==> config.mk <==
export PLATFORM = asap7
export DESIGN_NAME = mem_access_unit
export DESIGN_NICKNAME = d
export VERILOG_FILES = /design/src/rtl/mem_access_unit.sv
export SDC_FILE = /design/constraint.sdc
export NUM_CORES = 1
export LEC_CHECK = 0
export ABC_AREA = 1
export BUFFER_PORTS_ARGS = -buffer_cell BUFx3_ASAP7_75t_R
export CAP_MARGIN = 20
export CORE_MARGIN = 2
export CORE_UTILIZATION = 45
export CORNER = TC
export DETAILED_ROUTE_END_ITERATION = 16
export PLACE_DENSITY = 0.85
export SYNTH_ARGS = -nofsm -noshare
export SYNTH_HDL_FRONTEND = slang
export SYNTH_SLANG_ARGS = --single-unit
==> constraint.sdc <==
# times in ps, capacitances in fF
create_clock -name clk -period 469 [get_ports clk]
set_input_delay 117.25 -clock clk [delete_from_list [all_inputs] [get_ports clk]]
set_output_delay 117.25 -clock clk [all_outputs]
set_load 1 [all_outputs]
==> src/rtl/mem_access_unit.sv <==
// rtl/mem_access_unit.sv - MEM-stage data-memory access with req/ack handshake, timeout and MEM/WB register
module mem_access_unit #(
  parameter int TIMEOUT = 16
) (
  input  logic        clk,
  input  logic        rst,
  input  logic        regwriteM,
  input  logic        memtoregM,
  input  logic        memwriteM,
  input  logic [31:0] ALUoutM,
  input  logic [31:0] qbM,
  input  logic [4:0]  dstregM,
  input  logic [2:0]  wtypeM,
  output logic        stallM,
  output logic        dm_req,
  output logic        dm_we,
  output logic [31:0] dm_addr,
  output logic [3:0]  dm_be,
  output logic [31:0] dm_wdata,
  input  logic        dm_ack,
  input  logic [31:0] dm_rdata,
  output logic        regwriteW,
  output logic        memtoregW,
  output logic [31:0] ALUoutW,
  output logic [31:0] memdataW,
  output logic [4:0]  dstregW,
  output logic        alignErrW,
  output logic        busErrW
);

  typedef enum logic {S_IDLE, S_ACCESS} state_t;

  localparam logic [7:0] CNT_LAST = 8'(TIMEOUT - 1);

  state_t      state_q, state_d;
  logic [7:0]  cnt_q, cnt_d;
  logic        regwrite_q, regwrite_d;
  logic        memtoreg_q, memtoreg_d;
  logic [31:0] aluout_q, aluout_d;
  logic [31:0] memdata_q, memdata_d;
  logic [4:0]  dstreg_q, dstreg_d;
  logic        align_err_q, align_err_d;
  logic        bus_err_q, bus_err_d;

  logic        is_half, is_byte, is_word, memop, misal;
  logic [3:0]  be_raw;
  logic [7:0]  byte_lane;
  logic [15:0] half_lane;
  logic [31:0] load_fmt;

  always_comb begin
    is_half = (wtypeM == 3'b001) || (wtypeM == 3'b010);
    is_byte = (wtypeM == 3'b011) || (wtypeM == 3'b100);
    is_word = !is_half && !is_byte;
    memop   = memtoregM || memwriteM;
    misal   = (is_word && (ALUoutM[1:0] != 2'b00)) || (is_half && ALUoutM[0]);

    if (is_byte) begin
      be_raw   = 4'b0001 << ALUoutM[1:0];
      dm_wdata = {4{qbM[7:0]}};
    end else if (is_half) begin
      be_raw   = ALUoutM[1] ? 4'b1100 : 4'b0011;
      dm_wdata = {2{qbM[15:0]}};
    end else begin
      be_raw   = 4'b1111;
      dm_wdata = qbM;
    end

    case (ALUoutM[1:0])
      2'd0:    byte_lane = dm_rdata[7:0];
      2'd1:    byte_lane = dm_rdata[15:8];
      2'd2:    byte_lane = dm_rdata[23:16];
      default: byte_lane = dm_rdata[31:24];
    endcase
    half_lane = ALUoutM[1] ? dm_rdata[31:16] : dm_rdata[15:0];

    case (wtypeM)
      3'b001:  load_fmt = {{16{half_lane[15]}}, half_lane};
      3'b010:  load_fmt = {16'h0000, half_lane};
      3'b011:  load_fmt = {{24{byte_lane[7]}}, byte_lane};
      3'b100:  load_fmt = {24'h000000, byte_lane};
      default: load_fmt = dm_rdata;
    endcase
  end

  // Stalled cycles load a bubble: control bits clear, data fields hold.
  always_comb begin
    state_d     = state_q;
    cnt_d       = cnt_q;
    stallM      = 1'b0;
    regwrite_d  = 1'b0;
    memtoreg_d  = 1'b0;
    aluout_d    = aluout_q;
    memdata_d   = memdata_q;
    dstreg_d    = dstreg_q;
    align_err_d = 1'b0;
    bus_err_d   = 1'b0;

    case (state_q)
      S_IDLE: begin
        cnt_d = 8'd0;
        if (memop && !misal) begin
          stallM  = 1'b1;
          state_d = S_ACCESS;
        end else begin
          regwrite_d  = regwriteM && !memop;
          memtoreg_d  = memtoregM;
          aluout_d    = ALUoutM;
          memdata_d   = 32'h0;
          dstreg_d    = dstregM;
          align_err_d = memop;
        end
      end
      default: begin
        if (dm_ack) begin
          regwrite_d = regwriteM;
          memtoreg_d = memtoregM;
          aluout_d   = ALUoutM;
          memdata_d  = memtoregM ? load_fmt : 32'h0;
          dstreg_d   = dstregM;
          state_d    = S_IDLE;
        end else if (cnt_q == CNT_LAST) begin
          memtoreg_d = memtoregM;
          aluout_d   = ALUoutM;
          memdata_d  = 32'h0;
          dstreg_d   = dstregM;
          bus_err_d  = 1'b1;
          state_d    = S_IDLE;
        end else begin
          stallM = 1'b1;
          cnt_d  = cnt_q + 8'd1;
        end
      end
    endcase
  end

  always_ff @(posedge clk) begin
    if (rst) begin
      state_q     <= S_IDLE;
      cnt_q       <= 8'd0;
      regwrite_q  <= 1'b0;
      memtoreg_q  <= 1'b0;
      aluout_q    <= 32'h0;
      memdata_q   <= 32'h0;
      dstreg_q    <= 5'd0;
      align_err_q <= 1'b0;
      bus_err_q   <= 1'b0;
    end else begin
      state_q     <= state_d;
      cnt_q       <= cnt_d;
      regwrite_q  <= regwrite_d;
      memtoreg_q  <= memtoreg_d;
      aluout_q    <= aluout_d;
      memdata_q   <= memdata_d;
      dstreg_q    <= dstreg_d;
      align_err_q <= align_err_d;
      bus_err_q   <= bus_err_d;
    end
  end

  assign dm_req    = (state_q == S_ACCESS);
  assign dm_we     = dm_req && memwriteM;
  assign dm_addr   = {ALUoutM[31:2], 2'b00};
  assign dm_be     = dm_req ? be_raw : 4'b0000;
  assign regwriteW = regwrite_q;
  assign memtoregW = memtoreg_q;
  assign ALUoutW   = aluout_q;
  assign memdataW  = memdata_q;
  assign dstregW   = dstreg_q;
  assign alignErrW = align_err_q;
  assign busErrW   = bus_err_q;

endmodule

Word-level counts from Yosys, hierarchy flattened
Index checks and enable logic that the tools add are counted.
Word-level totals
  flip-flop bits (word level): 82
  output and inout port bits: 144
  word-level logic and storage cells: 78
  input bits: 110
Operators by class
  add/subtract/negate cells: 1
  shift-type cells: 1
  equality and inequality tests: 9
  bitwise logic cells: 3
  reduce and logical (&&, ||, !) cells: 21
  muxes and demuxes: 34
Operator list (count)
  32-bit two-way mux: 11
  32-bit case mux with 4 select lines: 1
  8-bit case mux with 3 select lines: 1
  5-bit two-way mux: 4
  16-bit two-way mux: 1
  4-bit two-way mux: 4
  1-bit two-way mux: 12
  8-bit by 1-bit adder with 8-bit output (second input constant): 1
  8-bit by 4-bit == test with 1-bit output (second input constant): 1
  3-bit by 2-bit == test with 1-bit output (second input constant): 2
  1-bit logical AND: 6
  3-bit OR reduction: 2
  1-bit logical NOT: 4
  1-bit logical OR: 4
  2-bit AND reduction: 2
  1-bit by 2-bit left shift with 4-bit output (first input constant): 1
  3-bit by 1-bit == test with 1-bit output (second input constant): 1
  3-bit == test (second input constant): 1
  3-bit by 2-bit inequality test with 1-bit output (second input constant): 1
  1-bit inverter: 3
  2-bit by 1-bit == test with 1-bit output (second input constant): 1
  2-bit == test (second input constant): 1
  2-bit logical NOT: 1
  2-bit inequality test (second input constant): 1
  2 further kinds: 2

Logic depth before layout (Yosys ltp)
Gate-level depths: netlist of run 1.
  word-level depth: 10
  gate-level depth with buffers: 10
  depth with buffers taken out: 8

Worst setup path after synthesis of run 1
Ideal clock, no wire load.
  path type: input -> output
  start: input wtypeM[2]
  end: output stallM
  arrival: 316.3 ps
  path slack: 35.4 ps
  stages: 10
  required time: 351.8 ps
  cell sequence: BUFx3 -> INVx2 -> NAND3x1 -> NAND2x2 -> NOR3x1 -> OAI21x1 -> BUFx6f -> BUFx6f -> NAND2x2 -> INVx1
Between the ends
  longest elaborated chain between the ends: 10
  elaborated cells on any way between the ends: 16
RTL lines
  start, declared: line 13  | input logic [2:0] wtypeM,
  3-bit by 1-bit == test with 1-bit output, or another cell as far along: line 52  | is_half = (wtypeM == 3'b001) || (wtypeM == 3'b010);
  1-bit logical OR (on tied branches): line 52, 53
  1-bit logical NOT: line 54  | is_word = !is_half && !is_byte;
  1-bit logical AND: line 54
  1-bit logical AND: line 56  | misal = (is_word && (ALUoutM[1:0] != 2'b00)) || (is_half && ALUoutM[0]);
  1-bit logical OR *: line 56
  1-bit logical NOT *: line 102  | if (memop && !misal) begin
  1-bit logical AND *: line 102
  1-bit two-way mux *: line 102
  1-bit two-way mux *: line 99  | case (state_q)
  end, declared: line 14  | output logic stallM,
Mark *: on every way between the ends. The rest lies on a longest branch, timed or not.

Worst setup path in the final report of run 1
  start: input wtypeM[0]
  end: output dm_wdata[23]
Between the ends
  longest elaborated chain between the ends: 4
  elaborated cells on any way between the ends: 8
RTL lines
  3-bit by 1-bit == test with 1-bit output / 3-bit by 2-bit == test with 1-bit output (equally long branches): line 52
  1-bit logical OR: line 52
  32-bit two-way mux: line 61  | end else if (is_half) begin
  32-bit two-way mux *: line 58  | if (is_byte) begin
  end, declared: line 19  | output logic [31:0] dm_wdata,
Marks and branches as above.

==> results of run 1 <==
==> through the flow <==
stage | instances | area, µm²
floorplan | 736 | 88.59
global placement | 1013 | 106.8
detailed placement | 1013 | 106.8
CTS | 1029 | 109.4
global route | 1029 | 109.4
finish | 1029 | 109.4
==> critical path, cell delays in order <==
cell	delay, ps
BUFx3_ASAP7_75t_R	22
INVx3_ASAP7_75t_R	16
NAND3x1_ASAP7_75t_R	26
NAND2x2_ASAP7_75t_R	30
NOR2x1_ASAP7_75t_R	21
BUFx3_ASAP7_75t_R	36
NOR2x1_ASAP7_75t_R	16
AO21x1_ASAP7_75t_R	24
BUFx3_ASAP7_75t_R	19
==> power groups by stage <==
stage,combinational (µW),sequential [µW],clock (µW)
after global placement,221,235,0
after detailed placement,222,235,0
after floorplan,159,235,0
after CTS,223,227,180
final,221,226,180
after global routing,232,227,188
==> cell families after synthesis <==
| group | Yosys count | share of synthesized area |
|---|---|---|
| buffers and inverters | 212 | 0.1568 |
| other | 1 | 0.0004940 |
| DFF | 82 | 0.2700 |
| and+or+nand+nor | 211 | 0.2809 |
| AOI/OAI and AO/OA | 229 | 0.2918 |
==> state kept, by name (all words and copies together) (netlist names) <==
signal,count
memdataW,32
dstregW,5
cnt_q,8
regwriteW,1
memtoregW,1
dm_req,1
ALUoutW,32
busErrW,1
alignErrW,1
==> per-layer routing <==
metal  up-vias  wire, µm  GRT usage  part of all wire
M1        2719         -          -                 -
M2        3667       872     0.1827              0.36
M3         510      1018     0.1586              0.42
M4         111       434    0.06804              0.18
M5           4       112    0.02870             0.046
M6           0         0          0                 0
M7           -         0          0                 0
==> worst max-delay path by stage <==
stage               from            to  slack (ps)  cells after the start
3_5_place_dp   wtypeM[0]  dm_wdata[23]          21                      9
4_1_cts        wtypeM[0]  dm_wdata[23]          20                      9
3_3_place_gp   wtypeM[0]  dm_wdata[20]          27                      9
5_1_grt        wtypeM[0]  dm_wdata[23]          10                      9
6_report       wtypeM[0]  dm_wdata[23]          18                      9
2_1_floorplan  wtypeM[2]        stallM          35                     10
==> cells in the final DEF, fill, tap and decap left out, types with 10 or more instances in the layout <==
cell,instances
AND3x1_ASAP7_75t_R,19
AO21x1_ASAP7_75t_R,28
AOI21x1_ASAP7_75t_R,79
BUFx3_ASAP7_75t_R,264
DFFHQNx1_ASAP7_75t_R,82
INVx1_ASAP7_75t_R,112
NAND2x1_ASAP7_75t_R,31
NAND3x1_ASAP7_75t_R,72
NOR2x1_ASAP7_75t_R,48
OA21x2_ASAP7_75t_R,20
OAI21x1_ASAP7_75t_R,93
OR3x1_ASAP7_75t_R,10
==> area by class of cell <==
cell class,count,share of cell area
repair buffers,268,0.2165
well taps,102,0.02720
flip-flops and latches,82,0.2186
tie cells,2,0.0007999
inverters,119,0.05013
multi-input cells,440,0.4637
clock inverters,2,0.001866
clock buffers,14,0.02120
==> cells in the mapped netlist, types with 7 or more instances <==
| cell | number |
|---|---|
| OA21x2_ASAP7_75t_R | 20 |
| AOI21x1_ASAP7_75t_R | 79 |
| NAND3x1_ASAP7_75t_R | 72 |
| OR3x1_ASAP7_75t_R | 10 |
| BUFx2_ASAP7_75t_R | 62 |
| OAI21x1_ASAP7_75t_R | 93 |
| DFFHQNx1_ASAP7_75t_R | 82 |
| AND3x1_ASAP7_75t_R | 19 |
| AND2x2_ASAP7_75t_R | 9 |
| INVx1_ASAP7_75t_R | 112 |
| AO21x1_ASAP7_75t_R | 28 |
| NAND2x1_ASAP7_75t_R | 31 |
| BUFx3_ASAP7_75t_R | 12 |
| BUFx4f_ASAP7_75t_R | 7 |
| BUFx6f_ASAP7_75t_R | 7 |
| NOR2x1_ASAP7_75t_R | 48 |
==> out/qor.txt, run 1 <==
OUTCOME
--------------------------------------------------------------------------------------
Run status                                                                   completed

STA
--------------------------------------------------------------------------------------
Sum Neg Setup Slack                                                               0 ps
Upper clock frequency limit                                                   2219 MHz
RSZ-0062 raised after global routing                                             false
Worst hold slack                                                              53.08 ps
Fin crit share                                                                  0.9608
Final setup violating endpoints                                                      0
Max transition margin                                                           0.2306
Count of endpoints failing hold in the final timing report                           0
Minimum period implied by the final worst setup slack                         450.6 ps
Number of max-slew violations in the final report                                    0
Worst Clk Skew                                                                4.062 ps
Worst Setup Slack, final                                                      18.38 ps
Least-Margin Pin Slew                                                         246.2 ps

ROUTING
--------------------------------------------------------------------------------------
First DRT Iteration DRCs                                                           159
Remaining antenna violation count                                                    0
Vias per cell                                                                    6.813
DRC violation count after routing                                                    0
Count of TritonRoute iterations in the first routing pass                            4
Via total after detailed routing                                                 7,011
Aggregate routed wire length                                                   2438 µm
Average wire per standard cell                                                2.369 µm

FINAL LAYOUT
--------------------------------------------------------------------------------------
Final net count                                                                  1,032
Filler instances                                                                 1,014
Diodes inserted                                                                      0
Flip-flop and latch area                                                     23.91 µm²
Multi-input combinational cell area                                          50.71 µm²
Signed area change from the synthesized netlist to the final layout             23.51%
Final design utilization                                                        0.5701
Fraction of final layout cells sized beyond drive strength 1                    0.3614

CRITICAL PATH
--------------------------------------------------------------------------------------
Critical R2R Launch                                                           cnt_q[6]
Largest driver fanout on the critical path                                          15
Critical Path Source Type                                                 primary input
Arr. time, crit path                                                            333 ps
Reg-to-reg slack, setup                                                          79 ps
Logic depth of the worst register-to-register path                                   6
Endpoint type of the worst setup path                                      output port
Reg-to-reg critical path endpoint                                         memdataW[23]
WP data required                                                                352 ps
Critical path class                                                       primary input to output port

HOLD PATH
--------------------------------------------------------------------------------------
Min-Delay Startpoint                                                          cnt_q[3]
HP Class                                                                  register to register
End point of the worst hold path                                              cnt_q[3]
Hold Crit Depth                                                                      1

PLACEMENT
--------------------------------------------------------------------------------------
Weighted congestion reported at the end of routability-driven placement         0.6141
Placement Setup Slack                                                         21.06 ps
Quantity of I/O buffers inserted on ports                                          251
Half-perimeter wire length of the detailed placement result                    1984 µm

DIE
--------------------------------------------------------------------------------------
Die Y-Extent                                                                  18.03 µm
Die Area                                                                     325.0 µm²
Site Rows                                                                           51
Starting utilization of the core area                                           0.4615
Die W                                                                         18.03 µm
Number of ports placed on the die boundary                                         254
Core area                                                                    191.8 µm²

POWER
--------------------------------------------------------------------------------------
Total net switching power                                                     210.6 µW
Clock network fraction of total power                                            0.286
Sw Share                                                                        0.3356
Combinational Power Share                                                        0.353
Max IR drop VDD                                                                2255 µV
Total Power Consumption                                                       627.4 µW
Cell Int Power                                                                416.7 µW
Share of power burned in registers                                               0.361
Static leakage power                                                        0.09855 µW
Power per standard cell area                                               5737 nW/µm²

CLOCKING
--------------------------------------------------------------------------------------
Number of sinks handled by clock tree synthesis                                     82
Number of buffers on the longest clock path                                          2
Number of hold buffers added after CTS                                               0
Resized cells post-CTS                                                               0
Reg clk slew, reported paths                                                     27 ps
Clk Latency, worst-skew pair                                                     66 ps
TritonCTS Buffers                                                                    9
H-tree Lvls                                                                          3
Buffer cell driving the clock tree root                                   BUFx4_ASAP7_75t_R
TritonCTS clock tree                                                             built
Setup bufs post-CTS                                                                  0

LOGIC SYNTHESIS
--------------------------------------------------------------------------------------
Post-synthesis instance area                                                 88.54 µm²
Async S/R FF share, synth                                                            0
Count of warnings emitted by yosys                                                   1
Synth Instances                                                                    735
Count of different cell masters after synthesis                                     33
Primary FF master, synth                                                  DFFHQNx1_ASAP7_75t_R
Synth area leaders                                                        DFFHQNx1_ASAP7_75t_R, NAND3x1_ASAP7_75t_R, OAI21x1_ASAP7_75t_R
Share of synthesized area occupied by flip-flops and latches                    0.2700
Post-synthesis cell type with the largest combined area                   DFFHQNx1_ASAP7_75t_R
Flops & latches, synth                                                              82
Average instance area after synthesis                                       0.1205 µm²
Area share of the leading cell type in the synthesized netlist                  0.2700

GRT
--------------------------------------------------------------------------------------
Number of global-route vias before repair                                        6,513
Residual overflow from global routing                                                0
Wire length of the first global-routing pass                                   3649 µm
Overall fraction of global-route tracks in use                                 0.08862
Maximum number of pins on one net before global-route repair                        70

FLOW RUN
--------------------------------------------------------------------------------------
Max-capacitance violation count                                                      0

(Power assumes the default switching activity.)
==> run 2, diff against run 1 <==
--- a/config.mk
+++ b/config.mk
@@ -9,10 +9,10 @@
 export BUFFER_PORTS_ARGS = -buffer_cell BUFx3_ASAP7_75t_R
 export CAP_MARGIN = 20
 export CORE_MARGIN = 2
-export CORE_UTILIZATION = 45
+export CORE_UTILIZATION = 35
 export CORNER = TC
 export DETAILED_ROUTE_END_ITERATION = 16
-export PLACE_DENSITY = 0.85
+export PLACE_DENSITY = 0.72
 export SYNTH_ARGS = -nofsm -noshare
 export SYNTH_HDL_FRONTEND = slang
 export SYNTH_SLANG_ARGS = --single-unit
==> run 2 against run 1 <==
Worst hold slack is essentially flat. Global-route usage shrank 1.4 points. Clock skew increased by 0.24 ps. Fmax is 0.83% lower. Power shrank 2.7%. Sequential share of layout area about the same.
==> out/qor.txt, run 2 (synthesis gave the netlist of run 1 again) <==
POWER
--------------------------------------------------------------------------------------
Sw Share                                                                        0.3380
Clock network fraction of total power                                            0.265
Total net switching power                                                     206.3 µW
Total Power Consumption                                                       610.3 µW
Share of power burned in registers                                               0.371
Max IR drop VDD                                                                2625 µV
Cell Int Power                                                                403.9 µW
Combinational Power Share                                                        0.363
Power per standard cell area                                               5568 nW/µm²
Static leakage power                                                        0.09828 µW

CLOCKING
--------------------------------------------------------------------------------------
H-tree Lvls                                                                          3
Number of buffers on the longest clock path                                          2
Number of hold buffers added after CTS                                               0
Reg clk slew, reported paths                                                     27 ps
Resized cells post-CTS                                                               0
Number of sinks handled by clock tree synthesis                                     82
Clk Latency, worst-skew pair                                                     65 ps
TritonCTS clock tree                                                             built
Buffer cell driving the clock tree root                                   BUFx4_ASAP7_75t_R
TritonCTS Buffers                                                                    9
Setup bufs post-CTS                                                                  0

STA
--------------------------------------------------------------------------------------
Upper clock frequency limit                                                   2201 MHz
Count of endpoints failing hold in the final timing report                           0
Max transition margin                                                           0.2753
Final setup violating endpoints                                                      0
Least-Margin Pin Slew                                                         231.9 ps
Number of max-slew violations in the final report                                    0
Worst Clk Skew                                                                4.303 ps
Fin crit share                                                                  0.9689
Sum Neg Setup Slack                                                               0 ps
Minimum period implied by the final worst setup slack                         454.4 ps
RSZ-0062 raised after global routing                                             false

FINAL LAYOUT
--------------------------------------------------------------------------------------
Top library cells by usage in the layout, fill and taps aside             BUFx3_ASAP7_75t_R, INVx1_ASAP7_75t_R, OAI21x1_ASAP7_75t_R
Most frequent standard cell in the layout excluding fill and tap cells    BUFx3_ASAP7_75t_R
Diodes inserted                                                                      0
Final net count                                                                  1,033
Number of standard cells in the layout, taps in and fillers out                  1,044
Fraction of final layout cells sized beyond drive strength 1                    0.3621
Signed area change from the synthesized netlist to the final layout             23.79%

ROUTING
--------------------------------------------------------------------------------------
Vias per cell                                                                    6.625
WL M3                                                                          1017 µm
M4 WL                                                                           469 µm
Average wire per standard cell                                                2.403 µm
Via total after detailed routing                                                 6,916
WL M2                                                                           902 µm
Remaining antenna violation count                                                    0
DRC violation count after routing                                                    0
Aggregate routed wire length                                                   2509 µm
First DRT Iteration DRCs                                                           106
Count of TritonRoute iterations in the first routing pass                            4

CRITICAL PATH
--------------------------------------------------------------------------------------
Cell occurring most often along the worst timing path                     BUFx3_ASAP7_75t_R
Reg-to-reg slack, setup                                                         120 ps
Critical path's slowest cell                                              NAND2x2_ASAP7_75t_R
Endpoint type of the worst setup path                                      output port
Largest driver fanout on the critical path                                          21
Critical path class                                                       primary input to output port
Critical Path Source Type                                                 primary input
Cell breakdown of the critical path                                       BUFx3 > INVx2 > OAI21x1 > NAND2x2 > NOR2x1 > AO21x1 > OA21x2 > BUFx3
Critical Path Max Stage Delay                                                    50 ps
Arr. time, crit path                                                            337 ps
Count of buffering cells on the critical path with inverters included                3
Cell family with most CP delay                                            simple AND/OR/NAND/NOR gates
WP data required                                                                352 ps

DIE
--------------------------------------------------------------------------------------
Die Y-Extent                                                                  19.91 µm
Site Rows                                                                           58
Die W                                                                         19.91 µm
Core area                                                                    247.8 µm²
Starting utilization of the core area                                           0.3574
Number of ports placed on the die boundary                                         254
Die Area                                                                     396.2 µm²

GRT
--------------------------------------------------------------------------------------
Wire length of the first global-routing pass                                   3683 µm
Maximum number of pins on one net before global-route repair                        70
Number of global-route vias before repair                                        6,394
Overall fraction of global-route tracks in use                                 0.07433
Residual overflow from global routing                                                0
Global-route layer with the greatest usage                                          M2
M4 usage                                                                       0.06196
M3 global-route usage                                                           0.1270
M2 global-route usage                                                           0.1561

OUTCOME
--------------------------------------------------------------------------------------
Run status                                                                   completed

PLACEMENT
--------------------------------------------------------------------------------------
Quantity of I/O buffers inserted on ports                                          251
Weighted congestion reported at the end of routability-driven placement         0.5954
Half-perimeter wire length of the detailed placement result                    2053 µm
Placed cell count                                                                1,028

FLOW RUN
--------------------------------------------------------------------------------------
Max-capacitance violation count                                                      0

HOLD PATH
--------------------------------------------------------------------------------------
HP Class                                                                  register to register

run 2: cell types whose count changed in the layout (fill, tap and decap cells not counted), sizes merged:
cell / before / now
BUF: 282 / 284
INV: 121 / 120
run 2: routing by layer:
| layer | vias to the layer above | share of wire |
|---|---|---|
| M1 | 2721 | - |
| M2 | 3639 | 0.36 |
| M3 | 454 | 0.41 |
| M4 | 98 | 0.19 |
| M5 | 4 | 0.047 |
| M6 | 0 | 0 |
| M7 | - | 0 |
run 2: power groups by stage:
stage                     sequential [µW]  combinational (µW)  clock [µW]
after floorplan                       235                 159           0
after global placement                235                 223           0
final                                 226                 222         162
after detailed placement              235                 223           0
after CTS                             227                 224         164
after global routing                  227                 233         172
run 2: worst reg2reg max path: cells and delay by family, from the launching register on:
kind | cells | stage delay [ps]
and+or+nand+nor | 3 | 148
DFF | 1 | 78
AOI/OAI and AO/OA | 2 | 60
buffers and inverters | 1 | 57
run 2: metrics by stage:
stage,utilization,instance area [µm²],setup slack [ps],hold slack (ps)
after global placement,0.4334,107.4,20.48,52.71
after CTS,0.4424,109.6,18.69,53.15
final,0.4424,109.6,14.60,53.04
after global routing,0.4424,109.6,7.206,54.99
after detailed placement,0.4334,107.4,19.16,53.44
after floorplan,-,88.59,35.40,51.66
run 2: worst paths after layout:
| path | startpoint | endpoint | depth (start not counted) |
|---|---|---|---|
| max | wtypeM[2] | dm_wdata[28] | 8 |
| min | cnt_q[3] | cnt_q[3] | 1 |
| max reg2reg | cnt_q[6] | memdataW[14] | 6 |
| min reg2reg | cnt_q[3] | cnt_q[3] | 1 |
run 2: cell type report:
type                            count  area (µm²)
Tap cell                          116       3.383
Inverter                          119       5.482
Clock buffer                       15       2.114
Clock inverter                      1      0.1021
Fill cell                        1298       138.2
Timing Repair Buffer              269       23.82
Tie cell                            2     0.08748
Sequential cell                    82       23.91
Multi-Input combinational cell    440       50.71
